[config.mk]
export PLATFORM = asap7
export DESIGN_NAME = mul16_seq_ctrl_flat
export DESIGN_NICKNAME = d
export VERILOG_FILES = /design/src/rtl/mul16_seq_ctrl_if.sv /design/src/rtl/mul16_seq_ctrl.sv /design/src/flat_wrapper.sv
export SDC_FILE = /design/constraint.sdc
export NUM_CORES = 1
export LEC_CHECK = 0
export BUFFER_PORTS_ARGS = -buffer_cell BUFx2_ASAP7_75t_R
export CAP_MARGIN = 10
export CORE_MARGIN = 1
export CORE_UTILIZATION = 40
export CORNER = TC
export CTS_BUF_LIST = BUFx16f_ASAP7_75t_R
export DETAILED_ROUTE_END_ITERATION = 10
export HOLD_SLACK_MARGIN = 6.0
export PLACE_DENSITY = 0.61
export SLEW_MARGIN = 20
export SYNTH_ARGS = -nofsm -noshare
export SYNTH_HDL_FRONTEND = slang
export SYNTH_SLANG_ARGS = --single-unit
[constraint.sdc]
# times in ps, capacitances in fF
create_clock -name clk -period 770 [get_ports clk]
set_input_delay 77 -clock clk [delete_from_list [all_inputs] [get_ports clk]]
set_output_delay 77 -clock clk [all_outputs]
set_load 1 [all_outputs]
[src/rtl/mul16_seq_ctrl_if.sv]
// Request/result bundle between a requesting datapath and the 16x16 multiply sequencer.
// The requester drives the operands and start/abort; the sequencer returns busy/done/p.
interface mul16_seq_ctrl_if #(
    parameter int HALF = 8
);
    logic                start;
    logic                abort;
    logic [2*HALF-1:0]   a;
    logic [2*HALF-1:0]   b;
    logic                busy;
    logic                done;
    logic [4*HALF-1:0]   p;

    modport master (
        output start, abort, a, b,
        input  busy, done, p
    );

    modport slave (
        input  start, abort, a, b,
        output busy, done, p
    );
endinterface

[src/rtl/mul16_seq_ctrl.sv]
// Four-pass 16x16 unsigned multiply sequencer that time-shares one external
// combinational 8x8 multiplier, accumulating the shifted partial products.
module mul16_seq_ctrl #(
    parameter int HALF = 8
) (
    input  logic              clk,
    input  logic              rst_n,
    mul16_seq_ctrl_if.slave   bus,
    output logic [HALF-1:0]   mul_a_o,
    output logic [HALF-1:0]   mul_b_o,
    input  logic [2*HALF-1:0] mul_p_i
);

    typedef enum logic [2:0] {IDLE, P0, P1, P2, P3, DONE} state_e;

    state_e              state_q, state_d;
    logic [2*HALF-1:0]   opA_q, opA_d, opB_q, opB_d;
    logic [4*HALF-1:0]   acc_q, acc_d, p_q, p_d;
    logic [HALF-1:0]     mulA_q, mulA_d, mulB_q, mulB_d;
    logic                busy_q, busy_d, done_q, done_d;
    logic [4*HALF-1:0]   prodExt;

    assign prodExt = {{(2*HALF){1'b0}}, mul_p_i};

    // Outputs are decoded from the next state so they are registered and
    // already valid during the first cycle of each pass.
    always_comb begin
        state_d = state_q;
        opA_d   = opA_q;
        opB_d   = opB_q;
        acc_d   = acc_q;
        p_d     = p_q;
        mulA_d  = '0;
        mulB_d  = '0;

        case (state_q)
            IDLE: begin
                if (bus.start && !bus.abort) begin
                    opA_d   = bus.a;
                    opB_d   = bus.b;
                    acc_d   = '0;
                    state_d = P0;
                end
            end
            P0: begin
                acc_d   = acc_q + prodExt;
                state_d = P1;
            end
            P1: begin
                acc_d   = acc_q + (prodExt << HALF);
                state_d = P2;
            end
            P2: begin
                acc_d   = acc_q + (prodExt << HALF);
                state_d = P3;
            end
            P3: begin
                acc_d   = acc_q + (prodExt << (2*HALF));
                p_d     = acc_d;
                state_d = DONE;
            end
            DONE: begin
                state_d = IDLE;
            end
            default: begin
                state_d = IDLE;
            end
        endcase

        if (state_q != IDLE && bus.abort) begin
            state_d = IDLE;
            p_d     = p_q;
        end

        busy_d = (state_d != IDLE);
        done_d = (state_d == DONE);

        case (state_d)
            P0: begin
                mulA_d = opA_d[HALF-1:0];
                mulB_d = opB_d[HALF-1:0];
            end
            P1: begin
                mulA_d = opA_d[HALF-1:0];
                mulB_d = opB_d[2*HALF-1:HALF];
            end
            P2: begin
                mulA_d = opA_d[2*HALF-1:HALF];
                mulB_d = opB_d[HALF-1:0];
            end
            P3: begin
                mulA_d = opA_d[2*HALF-1:HALF];
                mulB_d = opB_d[2*HALF-1:HALF];
            end
            default: begin
                mulA_d = '0;
                mulB_d = '0;
            end
        endcase
    end

    always_ff @(posedge clk or negedge rst_n) begin
        if (!rst_n) begin
            state_q <= IDLE;
            opA_q   <= '0;
            opB_q   <= '0;
            acc_q   <= '0;
            p_q     <= '0;
            mulA_q  <= '0;
            mulB_q  <= '0;
            busy_q  <= 1'b0;
            done_q  <= 1'b0;
        end else begin
            state_q <= state_d;
            opA_q   <= opA_d;
            opB_q   <= opB_d;
            acc_q   <= acc_d;
            p_q     <= p_d;
            mulA_q  <= mulA_d;
            mulB_q  <= mulB_d;
            busy_q  <= busy_d;
            done_q  <= done_d;
        end
    end

    assign bus.busy = busy_q;
    assign bus.done = done_q;
    assign bus.p    = p_q;
    assign mul_a_o  = mulA_q;
    assign mul_b_o  = mulB_q;

endmodule
[src/flat_wrapper.sv]
// flat-port wrapper written by rule: the top's interface ports become plain ports
module mul16_seq_ctrl_flat 
#(
    parameter int HALF = 8
)
  (clk, rst_n, mul_a_o, mul_b_o, mul_p_i, bus_start, bus_abort, bus_a, bus_b, bus_busy, bus_done, bus_p);
  mul16_seq_ctrl_if #(.HALF(HALF)) bus_i ();
  input  logic clk;
  input  logic rst_n;
  output logic [HALF-1:0] mul_a_o;
  output logic [HALF-1:0] mul_b_o;
  input  logic [2*HALF-1:0] mul_p_i;
  input wire logic [$bits(bus_i.start)-1:0] bus_start;
  input wire logic [$bits(bus_i.abort)-1:0] bus_abort;
  input wire logic [$bits(bus_i.a)-1:0] bus_a;
  input wire logic [$bits(bus_i.b)-1:0] bus_b;
  output wire logic [$bits(bus_i.busy)-1:0] bus_busy;
  output wire logic [$bits(bus_i.done)-1:0] bus_done;
  output wire logic [$bits(bus_i.p)-1:0] bus_p;
  assign bus_i.start = bus_start;
  assign bus_i.abort = bus_abort;
  assign bus_i.a = bus_a;
  assign bus_i.b = bus_b;
  assign bus_busy = bus_i.busy;
  assign bus_done = bus_i.done;
  assign bus_p = bus_i.p;
  mul16_seq_ctrl #(.HALF(HALF)) u_core (.clk(clk), .rst_n(rst_n), .bus(bus_i), .mul_a_o(mul_a_o), .mul_b_o(mul_b_o), .mul_p_i(mul_p_i));
endmodule
[asap7_excerpts/config.mk]
# Excerpt of asap7/config.mk
# A value set with ?= is a default, which the design's own settings replace.
export DONT_USE_CELLS          = *x1p*_ASAP7* *xp*_ASAP7*
export DONT_USE_CELLS          += SDF* ICG*
export IO_PLACER_H             ?= M4
export IO_PLACER_V             ?= M5
export MIN_ROUTING_LAYER       ?= M2
export MIN_CLK_ROUTING_LAYER   ?= M4
export MAX_ROUTING_LAYER       ?= M7
[asap7_excerpts/tech.lef]
# Excerpt of asap7/lef/asap7_tech_1x_201209.lef
LAYER M2
  TYPE ROUTING ;
  DIRECTION HORIZONTAL ;
  WIDTH 0.018 ;
  PITCH 0.045 0.036 ;
END M2
LAYER M3
  TYPE ROUTING ;
  DIRECTION VERTICAL ;
  PITCH 0.036 ;
  WIDTH 0.018 ;
END M3
LAYER M4
  TYPE ROUTING ;
  DIRECTION HORIZONTAL ;
  PITCH 0.048 ;
  WIDTH 0.024 ;
END M4
LAYER M5
  TYPE ROUTING ;
  DIRECTION VERTICAL ;
  PITCH 0.048 ;
  WIDTH 0.024 ;
END M5
LAYER M6
  TYPE ROUTING ;
  DIRECTION HORIZONTAL ;
  PITCH 0.064 ;
  WIDTH 0.032 ;
END M6
LAYER M7
  TYPE ROUTING ;
  DIRECTION VERTICAL ;
  PITCH 0.064 ;
  WIDTH 0.032 ;
  TYPE ROUTING ;
  DIRECTION VERTICAL ;
END M7
# Excerpt of asap7/lef/asap7sc7p5t_28_R_1x_220121a.lef
SITE asap7sc7p5t
  CLASS CORE ;
  SIZE 0.054 BY 0.270 ;
END asap7sc7p5t
[asap7_excerpts/setRC.tcl]
# Excerpt of asap7/setRC.tcl
# Resistance in kohm and capacitance in fF, per um of wire. Final timing uses extracted values instead.
set_layer_rc -layer M2 -resistance 4.62311E-02 -capacitance 1.84542E-01
set_layer_rc -layer M3 -resistance 3.63251E-02 -capacitance 1.53955E-01
set_layer_rc -layer M4 -resistance 2.03083E-02 -capacitance 1.89434E-01
set_layer_rc -layer M5 -resistance 1.93005E-02 -capacitance 1.71593E-01
set_layer_rc -layer M6 -resistance 1.18619E-02 -capacitance 1.76146E-01
set_layer_rc -layer M7 -resistance 1.25311E-02 -capacitance 1.47030E-01
set_wire_rc -signal -resistance 3.23151E-02 -capacitance 1.73323E-01
set_wire_rc -clock -resistance 5.13971E-02 -capacitance 1.44549E-01
[asap7_excerpts/cells.lib]
/* An excerpt, not the whole library; the values are those that the flow read. Cells: for some kinds
   of gate, the type with the most total area after synthesis of run 1. Some cells of the worst
   setup path after layout of run 1 are included. Delay tables are given for some arcs of that path,
   cut to the rows and columns near its slews and loads. Of an arc's conditions, only those that set
   its delay on the path are kept. All files have the units and conditions of the first. Other
   cells, attributes and tables are omitted. */
/* asap7/lib/NLDM/asap7sc7p5t_INVBUF_RVT_TT_nldm_220122.lib.gz */
library (asap7sc7p5t_INVBUF_RVT_TT_nldm_211120) {
  delay_model : table_lookup;
  capacitive_load_unit (1,ff);
  leakage_power_unit : "1pW";
  time_unit : "1ps";
  voltage_unit : "1V";
  input_threshold_pct_fall : 50;
  input_threshold_pct_rise : 50;
  nom_temperature : 25;
  nom_voltage : 0.7;
  output_threshold_pct_fall : 50;
  output_threshold_pct_rise : 50;
  slew_lower_threshold_pct_fall : 10;
  slew_lower_threshold_pct_rise : 10;
  slew_upper_threshold_pct_fall : 90;
  slew_upper_threshold_pct_rise : 90;
  operating_conditions (PVT_0P7V_25C) {
    process : 1;
    temperature : 25;
    voltage : 0.7;
  }
  lu_table_template (delay_template_7x7_x1) {
    variable_1 : input_net_transition;
    variable_2 : total_output_net_capacitance;
  }
  cell (INVx1_ASAP7_75t_R) {
    area : 0.04374;
    pin (Y) {
      direction : output;
      function : "!A";
      timing () {
        related_pin : "A";
        timing_sense : negative_unate;
        timing_type : combinational;
        cell_fall (delay_template_7x7_x1) {
          index_1 ("80, 160, 320");
          index_2 ("11.52, 23.04");
          values ( \
            "68.0362, 105.158", \
            "92.1292, 134.491", \
            "124.678, 182.428" \
          );
        }
      }
    }
    pin (A) {
      direction : input;
      capacitance : 0.619928;
    }
  }
}
/* asap7/lib/NLDM/asap7sc7p5t_OA_RVT_TT_nldm_211120.lib.gz */
library (asap7sc7p5t_OA_RVT_TT_nldm_211120) {
  lu_table_template (delay_template_7x7_x1) {
    variable_1 : input_net_transition;
    variable_2 : total_output_net_capacitance;
  }
  cell (OA211x2_ASAP7_75t_R) {
    area : 0.11664;
    pin (Y) {
      direction : output;
      function : "(A1 * B * C) + (A2 * B * C)";
      timing () {
        related_pin : "B";
        timing_sense : positive_unate;
        timing_type : combinational;
        when : "(A1 * A2 * C)";
        cell_fall (delay_template_7x7_x1) {
          index_1 ("10, 20");
          index_2 ("1.44, 2.88");
          values ( \
            "36.8354, 40.8781", \
            "40.1358, 44.159" \
          );
        }
      }
    }
    pin (A1) {
      direction : input;
      capacitance : 0.488092;
    }
    pin (A2) {
      direction : input;
      capacitance : 0.516908;
    }
    pin (B) {
      direction : input;
      capacitance : 0.393812;
    }
    pin (C) {
      direction : input;
      capacitance : 0.404454;
    }
  }
  cell (OA21x2_ASAP7_75t_R) {
    area : 0.10206;
    leakage_power () {
      value : 177.822;
    }
    pin (Y) {
      direction : output;
      function : "(A1 * B) + (A2 * B)";
    }
    pin (A1) {
      direction : input;
      capacitance : 0.554684;
    }
    pin (A2) {
      direction : input;
      capacitance : 0.584891;
    }
    pin (B) {
      direction : input;
      capacitance : 0.572654;
    }
  }
}
/* asap7/lib/NLDM/asap7sc7p5t_SEQ_RVT_TT_nldm_220123.lib */
library (asap7sc7p5t_SEQ_RVT_TT_nldm_220123) {
  lu_table_template (delay_template_7x7) {
    variable_1 : input_net_transition;
    variable_2 : total_output_net_capacitance;
  }
  cell (DFFASRHQNx1_ASAP7_75t_R) {
    area : 0.37908;
    leakage_power () {
      value : 288.555;
    }
    pin (QN) {
      direction : output;
      function : "IQN";
      timing () {
        related_pin : "CLK";
        timing_sense : non_unate;
        timing_type : rising_edge;
        cell_rise (delay_template_7x7) {
          index_1 ("10, 20, 40");
          index_2 ("5.76, 11.52, 23.04");
          values ( \
            "80.8384, 105.117, 151.12", \
            "84.197, 108.496, 154.343", \
            "89.7751, 114.05, 160.054" \
          );
        }
      }
    }
    pin (CLK) {
      direction : input;
      capacitance : 0.462899;
    }
    pin (D) {
      direction : input;
      capacitance : 0.561679;
    }
    pin (RESETN) {
      direction : input;
      capacitance : 0.73979;
    }
    pin (SETN) {
      direction : input;
      capacitance : 1.07945;
    }
    ff (IQN,IQNN) {
      clear : "!SETN";
      clocked_on : "CLK";
      next_state : "!D";
      preset : "!RESETN";
    }
  }
}
/* asap7/lib/NLDM/asap7sc7p5t_SIMPLE_RVT_TT_nldm_211120.lib.gz */
library (asap7sc7p5t_SIMPLE_RVT_TT_nldm_211120) {
  lu_table_template (delay_template_7x7_x1) {
    variable_1 : input_net_transition;
    variable_2 : total_output_net_capacitance;
  }
  cell (AND5x1_ASAP7_75t_R) {
    area : 0.11664;
    pin (Y) {
      direction : output;
      function : "(A * B * C * D * E)";
      timing () {
        related_pin : "D";
        timing_sense : positive_unate;
        timing_type : combinational;
        cell_fall (delay_template_7x7_x1) {
          index_1 ("5, 10, 20");
          index_2 ("5.76, 11.52");
          values ( \
            "38.6849, 57.5377", \
            "40.3891, 59.2371", \
            "44.0862, 62.9401" \
          );
        }
      }
    }
    pin (A) {
      direction : input;
      capacitance : 0.515454;
    }
    pin (B) {
      direction : input;
      capacitance : 0.467662;
    }
    pin (C) {
      direction : input;
      capacitance : 0.466734;
    }
    pin (D) {
      direction : input;
      capacitance : 0.468173;
    }
    pin (E) {
      direction : input;
      capacitance : 0.505024;
    }
  }
  cell (NAND2x1_ASAP7_75t_R) {
    area : 0.08748;
    leakage_power () {
      value : 91.2355;
    }
    pin (Y) {
      direction : output;
      function : "(!A) + (!B)";
    }
    pin (A) {
      direction : input;
      capacitance : 0.990183;
    }
    pin (B) {
      direction : input;
      capacitance : 0.990331;
    }
  }
  cell (OR3x1_ASAP7_75t_R) {
    area : 0.08748;
    pin (Y) {
      direction : output;
      function : "(A) + (B) + (C)";
      timing () {
        related_pin : "B";
        timing_sense : positive_unate;
        timing_type : combinational;
        cell_fall (delay_template_7x7_x1) {
          index_1 ("80, 160");
          index_2 ("0.72, 1.44, 2.88, 5.76, 11.52, 23.04");
          values ( \
            "42.1911, 46.0072, 52.2006, 62.8343, 82.1971, 119.682", \
            "52.2049, 56.285, 62.7755, 73.5906, 93.0974, 131.046" \
          );
        }
      }
    }
    pin (A) {
      direction : input;
      capacitance : 0.591509;
    }
    pin (B) {
      direction : input;
      capacitance : 0.553062;
    }
    pin (C) {
      direction : input;
      capacitance : 0.553348;
    }
  }
  cell (XNOR2x2_ASAP7_75t_R) {
    area : 0.16038;
    leakage_power () {
      value : 236.537;
    }
    pin (Y) {
      direction : output;
      function : "(A * B) + (!A * !B)";
    }
    pin (A) {
      direction : input;
      capacitance : 0.972655;
    }
    pin (B) {
      direction : input;
      capacitance : 0.940348;
    }
  }
}
Use of the excerpt's cells after synthesis of run 1
- cells by type (cell type ; count ; area of all instances (µm²)):
    DFFASRHQNx1 ; 117 ; 44.352
    XNOR2x2 ; 75 ; 12.028
    OA21x2 ; 74 ; 7.552
    NAND2x1 ; 78 ; 6.823
    INVx1 ; 105 ; 4.593
    OA211x2 ; 30 ; 3.499
    OR3x1 ; 28 ; 2.449
    AND5x1 ; 5 ; 0.583
    other types (36) ; 451 ; 48.085
    total ; 963 ; 129.966

Worst setup path after layout of run 1, arc by arc
Loads are pin plus wire capacitance. Wire resistance can move a delay away from a plain table lookup.
- kind: flip-flop to flip-flop
- launch clock arrival: 59.1 ps
- arcs (cell type ; pins ; edges ; input wire delay (ps) ; input slew (ps) ; load capacitance (fF) ; cell delay (ps) ; arrival at the output (ps)):
    DFFASRHQNx1 ; CLK->QN ; rise->rise ; 0.0 ; 10.6 ; 11.19 ; 103.1 ; 162.2
    INVx1 ; A->Y ; rise->fall ; 2.3 ; 113.3 ; 17.40 ; 92.3 ; 256.8
    OR3x1 ; B->Y ; fall->fall ; 9.0 ; 149.3 ; 17.14 ; 108.1 ; 374.0
    OR3x1 ; B->Y ; fall->fall ; 2.9 ; 131.3 ; 0.53 ; 47.6 ; 424.4
    OA211x2 ; B->Y ; fall->fall ; 0.0 ; 13.1 ; 1.17 ; 37.1 ; 461.5
    AND5x1 ; D->Y ; fall->fall ; 0.1 ; 16.6 ; 1.00 ; 27.2 ; 488.9
    AOI221x1 ; C->Y ; fall->rise ; 0.1 ; 12.5 ; 0.68 ; 14.4 ; 503.3
- arrival: 503.3 ps
- data required time: 804.5 ps
- path slack: 301.1 ps

==> impl_metrics.ini, run 1 <==
[placed_design]
portBuffers = 101
dp_hpwl_microns = 2400
gp_congestion = 0.611
pre_cts_slack_ps = 297

[worst_setup_path]
critPathSlowestCell = OR3x1
worstPathCellList = INVx1, OR3x1, OR3x1, OA211x2, AND5x1, AOI221x1
startpoint_type = flip-flop
cpPeakStageDelay_ps = 108
crit_fanout = 21
crit_required_ps = 804
crit_path_end_kind = flip-flop
worstPathArrival_ps = 503
path_common_cell = OR3x1
worstSetupPathType = flip-flop to flip-flop
rr_worst_depth = 6
reg2reg_slack_ps = 301
rr_endpoint = u_core.acc_q[20]
r2r-start = u_core.state_q[1]

[detailed_routing]
detail_route.iter0.violations = 352
drc_errors = 0
ant_nets = 0
drtPass1Iterations = 4
post_drt_via_cell_ratio = 7.68
wl_microns = 3280
vias = 9907
wl_per_cell_microns = 2.54

[floorplanning]
core-area_sq_um = 320
die_area_sq_um = 401
boundaryPins = 102
die_h_microns = 20.0
start_util_pct = 40.6
row_count = 66
die_w_microns = 20.0

[layout]
nets = 1200
syn_to_final_growth_pct = 14.9
final_cell_mix = DFFASRHQNx1, TIEHIx1, INVx1
nFillCells = 1682
diodes = 0
multi_input_area_sq_um = 76.1
final_layout_size_suffix_gt1_share_pct = 38.9
regArea_sq_um = 44.4

[run_status]
outcome = complete, no violations

[sta]
fmax_mhz = 2130
slew_headroom_pct = 36.5
fin_ws_ps = 301
final_max_slew_viol_count = 0
post-route-min-period_ps = 469
hold_viol = 0
setup_tns_ps = 0
period_share_pct = 60.9
rsz0062_at_grt = no
tightest_slew_ps = 203
holdWs_ps = 21.8
setup_viol = 0
fin_worst_skew_ps = 6.59

[synth]
synth_async_sr_flop_share_pct = 100
syn_area_sq_um = 130
synth.distinct_cells = 44
avgSynthCellArea_sq_um = 0.135
synthFlopType = DFFASRHQNx1
yosysSeqAreaShare_pct = 34.1
yosys_warnings = 1
syn_inst = 963
ys_ff_latch = 117

[power]
p_switching_uw = 409
ir_worst_vdd_mv = 3.24
switching_share_pct = 37.5
powerDensity_nw_per_um2 = 7300
p_leak_nw = 107
p_int_uw = 681
clockPowerShare_pct = 23.2
p_seq_share_pct = 27.4
pwr-share-comb_pct = 49.4

[hold_path]
hold_class = primary input to async pin

[clock_network]
root_buffer = BUFx16f
clk_path_buf_depth = 2
numCtsBuffers = 17
htree_levels = 4
post_cts_resized = 0
ctsHoldBuffers = 0
insertion_delay_ps = 61
clk_pin_slew_worst_paths_ps = 11
cts_setup_buffers = 0
cts_tree = done
cts_sinks = 117

[global_routing]
grt_pass1_wl_microns = 4890
grt_max_degree = 74
grt_pass1_vias = 8627
overflow = 0
grtUsageTotal_pct = 9.75

[run]
max_cap_viol_count = 0
routing by layer:
metal  global-route usage [%]  routed length (microns)  vias up
M4                       2.43                      308       84
M1                          -                        -     3585
M5                       2.30                       80        2
M3                       19.0                     1560      657
M2                       23.9                     1330     5579
M7                          0                        0        -
M6                          0                        3        0
registers in the layout, indices dropped and copies added, names as in the netlist:
name,cells
u_core.bus.done,1
u_core.opB_q,16
u_core.mul_a_o,8
u_core.bus.p,32
u_core.state_q,3
u_core.mul_b_o,8
u_core.bus.busy,1
u_core.opA_q,16
u_core.acc_q,32
kinds of logic after synthesis:
family                   count (synthesis)  share of synthesized area, %
AO/OA/AOI/OAI                          304                          27.1
AND/OR/NAND/NOR                        265                          18.5
buffers and inverters                  169                          7.27
flip-flops                             117                          34.1
XOR/XNOR                                88                          10.9
adder cells (fa/ha/maj)                 19                          2.09
other                                    1                        0.0337
power by group through the flow:
stage / Sequential, mW / Combinational (mW) / Clock [mW]
2_1_floorplan: 0.272 / 0.475 / 0
3_3_place_gp: 0.301 / 0.534 / 0
3_5_place_dp: 0.301 / 0.533 / 0
4_1_cts: 0.298 / 0.535 / 0.256
5_1_grt: 0.303 / 0.561 / 0.262
6_report: 0.298 / 0.539 / 0.253
final cells by class:
class	count	area share, %
multi-input combinational	676	51.0
sequential	117	29.7
timing repair buffer	109	5.72
clock buffer	17	3.65
tie	117	3.43
inverter	107	3.16
tap	132	2.58
clock inverter	15	0.762
how the worst max path moves through the flow:
| stage | startpoint | endpoint | slack (ps) |
|---|---|---|---|
| floorplan | mul_p_i[0] | u_core.acc_q[25] | 331 |
| global placement | mul_p_i[0] | u_core.acc_q[25] | 298 |
| detailed placement | mul_p_i[0] | u_core.acc_q[25] | 297 |
| CTS | u_core.state_q[1] | u_core.acc_q[20] | 306 |
| global route | u_core.acc_q[16] | u_core.acc_q[30] | 291 |
| finish | u_core.state_q[1] | u_core.acc_q[20] | 301 |
Yosys cell counts (19+ instances only):
cell type / count / area, sq um
OR2x2: 21 / 1.84
NAND2x1: 78 / 6.82
OAI21x1: 25 / 2.92
INVx1: 105 / 4.59
XNOR2x2: 75 / 12.0
OA211x2: 30 / 3.50
AND3x1: 19 / 1.66
OA21x2: 74 / 7.55
AO21x1: 70 / 6.12
AND2x2: 64 / 5.60
AO32x1: 29 / 3.38
BUFx2: 55 / 4.01
NOR2x1: 27 / 2.36
OR3x1: 28 / 2.45
DFFASRHQNx1: 117 / 44.4
worst max-delay path: cells and delay by family (launching register included):
kind | cells | cell delay (ps)
AOI/OAI and AO/OA | 2 | 51
buffers and inverters | 1 | 92
DFF | 1 | 103
and+or+nand+nor | 3 | 183
per-stage QoR:
step	utilization (%)	cell area [sq um]	instances	power, mW
4_1_cts	46.4	149	1288	1.09
2_1_floorplan	-	135	1079	0.747
5_1_grt	46.6	149	1290	1.13
6_report	46.6	149	1290	1.09
3_3_place_gp	44.3	142	1256	0.835
3_5_place_dp	44.3	142	1256	0.834
(Power assumes the default switching activity.)
==> run 2, diff against run 1 <==
--- a/config.mk
+++ b/config.mk
@@ -13,7 +13,7 @@
 export CTS_BUF_LIST = BUFx16f_ASAP7_75t_R
 export DETAILED_ROUTE_END_ITERATION = 10
 export HOLD_SLACK_MARGIN = 6.0
-export PLACE_DENSITY = 0.61
+export PLACE_DENSITY = 0.63
 export SLEW_MARGIN = 20
 export SYNTH_ARGS = -nofsm -noshare
 export SYNTH_HDL_FRONTEND = slang
==> constraint.sdc (replaced) <==
# times in ps, capacitances in fF
create_clock -name clk -period 401 [get_ports clk]
set_input_delay 40.1 -clock clk [delete_from_list [all_inputs] [get_ports clk]]
set_output_delay 40.1 -clock clk [all_outputs]
set_load 1 [all_outputs]
==> run 2 against run 1 <==
Effect of this change: the run now ends with setup timing unresolved; first-iteration DRC count is 43% lower; clock power rose by 92%; total power up 100%; largest power group unchanged; setup slack got worse by 320 ps; sequential power is 79% higher; non-clock buffer count grew 112; fmax up 12%; cell area grew 6.9%.
==> impl_metrics.ini, run 2 (synthesis results as in run 1) <==
[placed_design]
dp_hpwl_microns = 2540
gp_congestion = 0.608
portBuffers = 101
placed_cell_area_sq_um = 149

[detailed_routing]
wl_m3_microns = 1650
route.m4.wl_microns = 350
detail_route.iter0.violations = 201
wl_microns = 3400
post_drt_via_cell_ratio = 7.46
drtPass1Iterations = 4
wl_per_cell_microns = 2.42
wl_m2_microns = 1330
vias = 10500
ant_nets = 0
drc_errors = 0

[run_status]
violations = setup timing
outcome = finished with violations

[clock_network]
clk_pin_slew_worst_paths_ps = 11
cts_tree = done
htree_levels = 4
clk_path_buf_depth = 2
numCtsBuffers = 17
insertion_delay_ps = 61
cts_sinks = 117
root_buffer = BUFx16f

[layout]
final_area_sq_um = 160
multi_input_area_sq_um = 76.2
final_layout_size_suffix_gt1_share_pct = 44.8
nFillCells = 1637
final_cell_mix = BUFx2, DFFASRHQNx1, TIEHIx1
nets = 1312
fin_util_pct = 49.8
diodes = 0
syn_to_final_growth_pct = 22.8
regArea_sq_um = 44.4
final_common_cell = BUFx2

[global_routing]
grt_pass1_wl_microns = 5110
grt_pass1_vias = 9181
grt.busiest_layer = M2
overflow = 0
gr-usage-m3_pct = 20.3
use_m4_pct = 2.34
globalRoutem2Util_pct = 25.0
grt_max_degree = 118
grtUsageTotal_pct = 10.2

[sta]
final_max_slew_viol_count = 0
setup_viol = 7
tightest_slew_ps = 114
fmax_mhz = 2400
fin_worst_skew_ps = 6.70
post-route-min-period_ps = 417
slew_headroom_pct = 64.3
hold_viol = 0
rsz0062_at_grt = yes
fin_ws_ps = -15.9
period_share_pct = 104

[power]
p_switching_uw = 809
clockPowerShare_pct = 22.1
p_leak_nw = 121
pwr-share-comb_pct = 53.6
switching_share_pct = 36.8
powerDensity_nw_per_um2 = 13800
p_int_mw = 1.39
ir_worst_vdd_mv = 6.00
p_seq_share_pct = 24.3

[worst_setup_path]
crit_path_end_kind = flip-flop
critical_path.top_delay_family = compound AO/OA/AOI/OAI gates
cpPeakStageDelay_ps = 61
critPathSlowestCell = DFFASRHQNx1
startpoint_type = flip-flop
crit_fanout = 5
worst-path-buf-inv = 1
worstSetupPathType = flip-flop to flip-flop
worstPathArrival_ps = 466
worstPathCellList = INVx2, NAND2x2, FAx1, OR2x2, AO221x1, AO221x1, AND3x1, OA211x2, OA21x2, OA21x2, AO222x2, OA211x2
crit_required_ps = 450

[floorplanning]
start_util_pct = 40.6
die_area_sq_um = 401
die_w_microns = 20.0
core-area_sq_um = 320
boundaryPins = 102
row_count = 66
die_h_microns = 20.0

[hold_path]
hold_class = primary input to flip-flop

[run]
max_cap_viol_count = 0
-- run 2: repair_timing --
| action | 4_1_cts | 5_1_grt |
|---|---|---|
| hold buffers | 31 | 0 |
| setup buffers | 0 | 7 |
| resized for setup | 1 | 3 |
| pin swaps | 8 | 14 |
| endpoints found under the hold margin | 31 | 0 |
| endpoints found under the setup margin | 7 | 12 |
-- run 2: path summary, 6_finish.rpt --
check	from	end	slack, ps	cells after the start
worst max-delay path	u_core.acc_q[8]	u_core.acc_q[25]	-16	12
worst min-delay path	bus_b[11]	u_core.opB_q[11]	11	2
worst max register to register	u_core.acc_q[8]	u_core.acc_q[25]	-16	12
worst min register to register	u_core.bus.p[31]	u_core.bus.p[31]	58	1
max in group asynchronous	rst_n	u_core.acc_q[1]	285	4
min in group asynchronous	rst_n	u_core.acc_q[21]	15	3
-- run 2: worst reg2reg max path: stages (launching register included) --
cell and delay (ps):
DFFASRHQNx1 61, INVx2 15, NAND2x2 15, FAx1 28, OR2x2 33, AO221x1 31
AO221x1 37, AND3x1 22, OA211x2 42, OA21x2 29, OA21x2 24, AO222x2 40
OA211x2 32
-- run 2: through the flow --
step | setup slack, ps | cells | setup TNS, ps | hold WS [ps] | power (mW)
finish | -15.9 | 1401 | -57.9 | 10.8 | 2.20
global route | -25.0 | 1401 | -151 | 6.13 | 2.26
CTS | -14.4 | 1392 | -62.1 | 6.98 | 2.18
detailed placement | -11.4 | 1330 | -50.1 | 58.0 | 1.69
global placement | -8.73 | 1330 | -24.7 | 57.9 | 1.68
floorplan | -18.1 | 1079 | -74.2 | 18.9 | 1.44
-- run 2: per-layer routing --
layer | vias to the layer above | part of all wire [%]
M6 | 0 | 0
M5 | 0 | 1.8
M4 | 71 | 10
M2 | 5859 | 39
M1 | 3809 | -
M7 | - | 0
M3 | 711 | 49
-- run 2: area by class of cell --
type,count,area share (%)
clock buffers,17,3.42
well taps,132,2.41
repair buffers,221,11.6
flip-flops and latches,117,27.8
inverters,107,2.99
tie cells,117,3.21
clock inverters,14,0.813
multi-input cells,676,47.8
-- run 2: power groups by stage --
stage / Sequential [mW] / Clock [mW] / Combinational (mW)
final: 0.534 / 0.485 / 1.18
after global routing: 0.539 / 0.502 / 1.22
after CTS: 0.533 / 0.489 / 1.16
after detailed placement: 0.537 / 0 / 1.15
after global placement: 0.537 / 0 / 1.15
after floorplan: 0.523 / 0 / 0.912
==> run 3, diff against run 2 <==
--- a/config.mk
+++ b/config.mk
@@ -13,7 +13,7 @@
 export CTS_BUF_LIST = BUFx16f_ASAP7_75t_R
 export DETAILED_ROUTE_END_ITERATION = 10
 export HOLD_SLACK_MARGIN = 6.0
-export PLACE_DENSITY = 0.63
+export PLACE_DENSITY = 0.61
 export SLEW_MARGIN = 20
 export SYNTH_ARGS = -nofsm -noshare
 export SYNTH_HDL_FRONTEND = slang
==> constraint.sdc (replaced) <==
# times in ps, capacitances in fF
create_clock -name clk -period 485 [get_ports clk]
set_input_delay 48.5 -clock clk [delete_from_list [all_inputs] [get_ports clk]]
set_output_delay 48.5 -clock clk [all_outputs]
set_load 1 [all_outputs]
==> run 3 against run 2 <==
Effect of this change: the run now ends clean; die area did not move; via count fell by 3.8%; combinational power fell by 25%; critical path depth did not move; first-iteration DRC count rose by 42%; sequential share of layout area rose by 1.4 points; routed wire length fell by 2.6%; total power fell by 20%; flip-flop and latch count did not move; core utilization fell by 2.4 points; highest routed layer is now M7.
==> impl_metrics.ini, run 3 (synthesis results as in run 1) <==
[run_status]
outcome = complete, no violations

[power]
ir_worst_vdd_mv = 4.65
p_seq_share_pct = 25.8
switching_share_pct = 37.9
pwr-share-comb_pct = 50.1
powerDensity_nw_per_um2 = 11600
p_switching_uw = 669
clockPowerShare_pct = 24.1
p_leak_nw = 109
p_int_mw = 1.10

[detailed_routing]
wl_microns = 3310
vias = 10100
post_drt_via_cell_ratio = 7.70
ant_nets = 0
drtPass1Iterations = 4
wl_per_cell_microns = 2.53
wl_m3_microns = 1570
route.m4.wl_microns = 346
wl_m2_microns = 1300
drc_errors = 0
detail_route.iter0.violations = 285

[sta]
period_share_pct = 93.9
fin_worst_skew_ps = 9.68
setup_viol = 0
hold_viol = 0
slew_headroom_pct = 52.9
fmax_mhz = 2200
final_max_slew_viol_count = 0
rsz0062_at_grt = no
setup_tns_ps = 0
tightest_slew_ps = 151
post-route-min-period_ps = 455

[layout]
fin_util_pct = 47.4
syn_to_final_growth_pct = 16.7
final_area_sq_um = 152
nets = 1216
diodes = 0
final_cell_mix = DFFASRHQNx1, TIEHIx1, INVx1
nFillCells = 1690
final_layout_size_suffix_gt1_share_pct = 39.9

[placed_design]
placed_cell_area_sq_um = 144
portBuffers = 101
dp_hpwl_microns = 2480
gp_congestion = 0.603

[worst_setup_path]
startpoint_type = flip-flop
crit_required_ps = 538
worst-path-buf-inv = 1
cpPeakStageDelay_ps = 70
crit_path_end_kind = flip-flop
worstPathCellList = INVx1, NAND2x1, FAx1, OR2x2, AO221x1, AO221x1, AND3x1, OA211x2, OA21x2, OA21x2, AO222x2, OA211x2
critical_path.top_delay_family = compound AO/OA/AOI/OAI gates
worstPathArrival_ps = 508
critPathSlowestCell = DFFASRHQNx1
crit_fanout = 6
worstSetupPathType = flip-flop to flip-flop

[floorplanning]
die_h_microns = 20.0
row_count = 66
die_area_sq_um = 401
boundaryPins = 102
die_w_microns = 20.0
start_util_pct = 40.6
core-area_sq_um = 320

[clock_network]
numCtsBuffers = 17
clk_path_buf_depth = 2
root_buffer = BUFx16f
htree_levels = 4
ctsHoldBuffers = 0
clk_pin_slew_worst_paths_ps = 12
post_cts_resized = 0
cts_tree = done
cts_sinks = 117
insertion_delay_ps = 63
cts_setup_buffers = 0

[global_routing]
grt_pass1_vias = 8803
grt_pass1_wl_microns = 4940
grt_max_degree = 65
overflow = 0
grtUsageTotal_pct = 9.84

[hold_path]
hold_class = primary input to async pin

[run]
max_cap_viol_count = 0
==> run 3: through the flow <==
step,setup slack (ps),cells,total power [mW],hold WS [ps]
2_1_floorplan,58.6,1079,1.19,27.3
3_3_place_gp,37.9,1274,1.34,58.4
3_5_place_dp,32.3,1274,1.34,59.0
4_1_cts,29.6,1306,1.77,6.52
5_1_grt,16.6,1306,1.82,6.41
6_report,29.8,1306,1.77,5.16
==> run 3: routing by layer <==
| layer | part of all wire, % | track usage (%) |
|---|---|---|
| M2 | 39 | 23.7 |
| M3 | 47 | 19.3 |
| M4 | 10 | 2.41 |
| M5 | 2.7 | 2.65 |
| M6 | 0 | 0 |
| M7 | 0.060 | 0 |
==> run 3: final timing paths <==
check,start,endpoint,slack (ps),cells past startpoint
min in group clk,bus_a[2],u_core.opA_q[2],9,2
worst max register to register,u_core.acc_q[8],u_core.acc_q[25],30,12
worst max-delay path,u_core.acc_q[8],u_core.acc_q[25],30,12
worst min register to register,u_core.bus.p[31],u_core.bus.p[31],58,1
max in group asynchronous,rst_n,u_core.acc_q[4],356,2
worst min-delay path,rst_n,u_core.mul_b_o[0],5,1
==> run 3: worst reg2reg max path: cells and delay by family (launching register included) <==
kind | cells | stage delay, ps
simple gates | 3 | 80
flops | 1 | 70
buf+inv | 1 | 31
compound gates | 7 | 239
fa+ha+maj | 1 | 30
==> run 3: final cells by class <==
class / count / area (sq um) / area share, %
Multi-Input combinational cell: 676 / 76.1 / 50.2
Tap cell: 132 / 3.85 / 2.54
Timing Repair Buffer: 125 / 9.59 / 6.32
Tie cell: 117 / 5.12 / 3.37
Clock buffer: 17 / 5.45 / 3.59
Sequential cell: 117 / 44.4 / 29.2
Inverter: 107 / 4.72 / 3.11
Clock inverter: 15 / 2.52 / 1.66
==> run 3: power groups by stage <==
stage	Clock [mW]	Combinational [mW]	Sequential, mW
2_1_floorplan	0	0.753	0.432
3_3_place_gp	0	0.877	0.459
3_5_place_dp	0	0.878	0.460
4_1_cts	0.429	0.881	0.456
5_1_grt	0.439	0.921	0.461
6_report	0.426	0.885	0.456
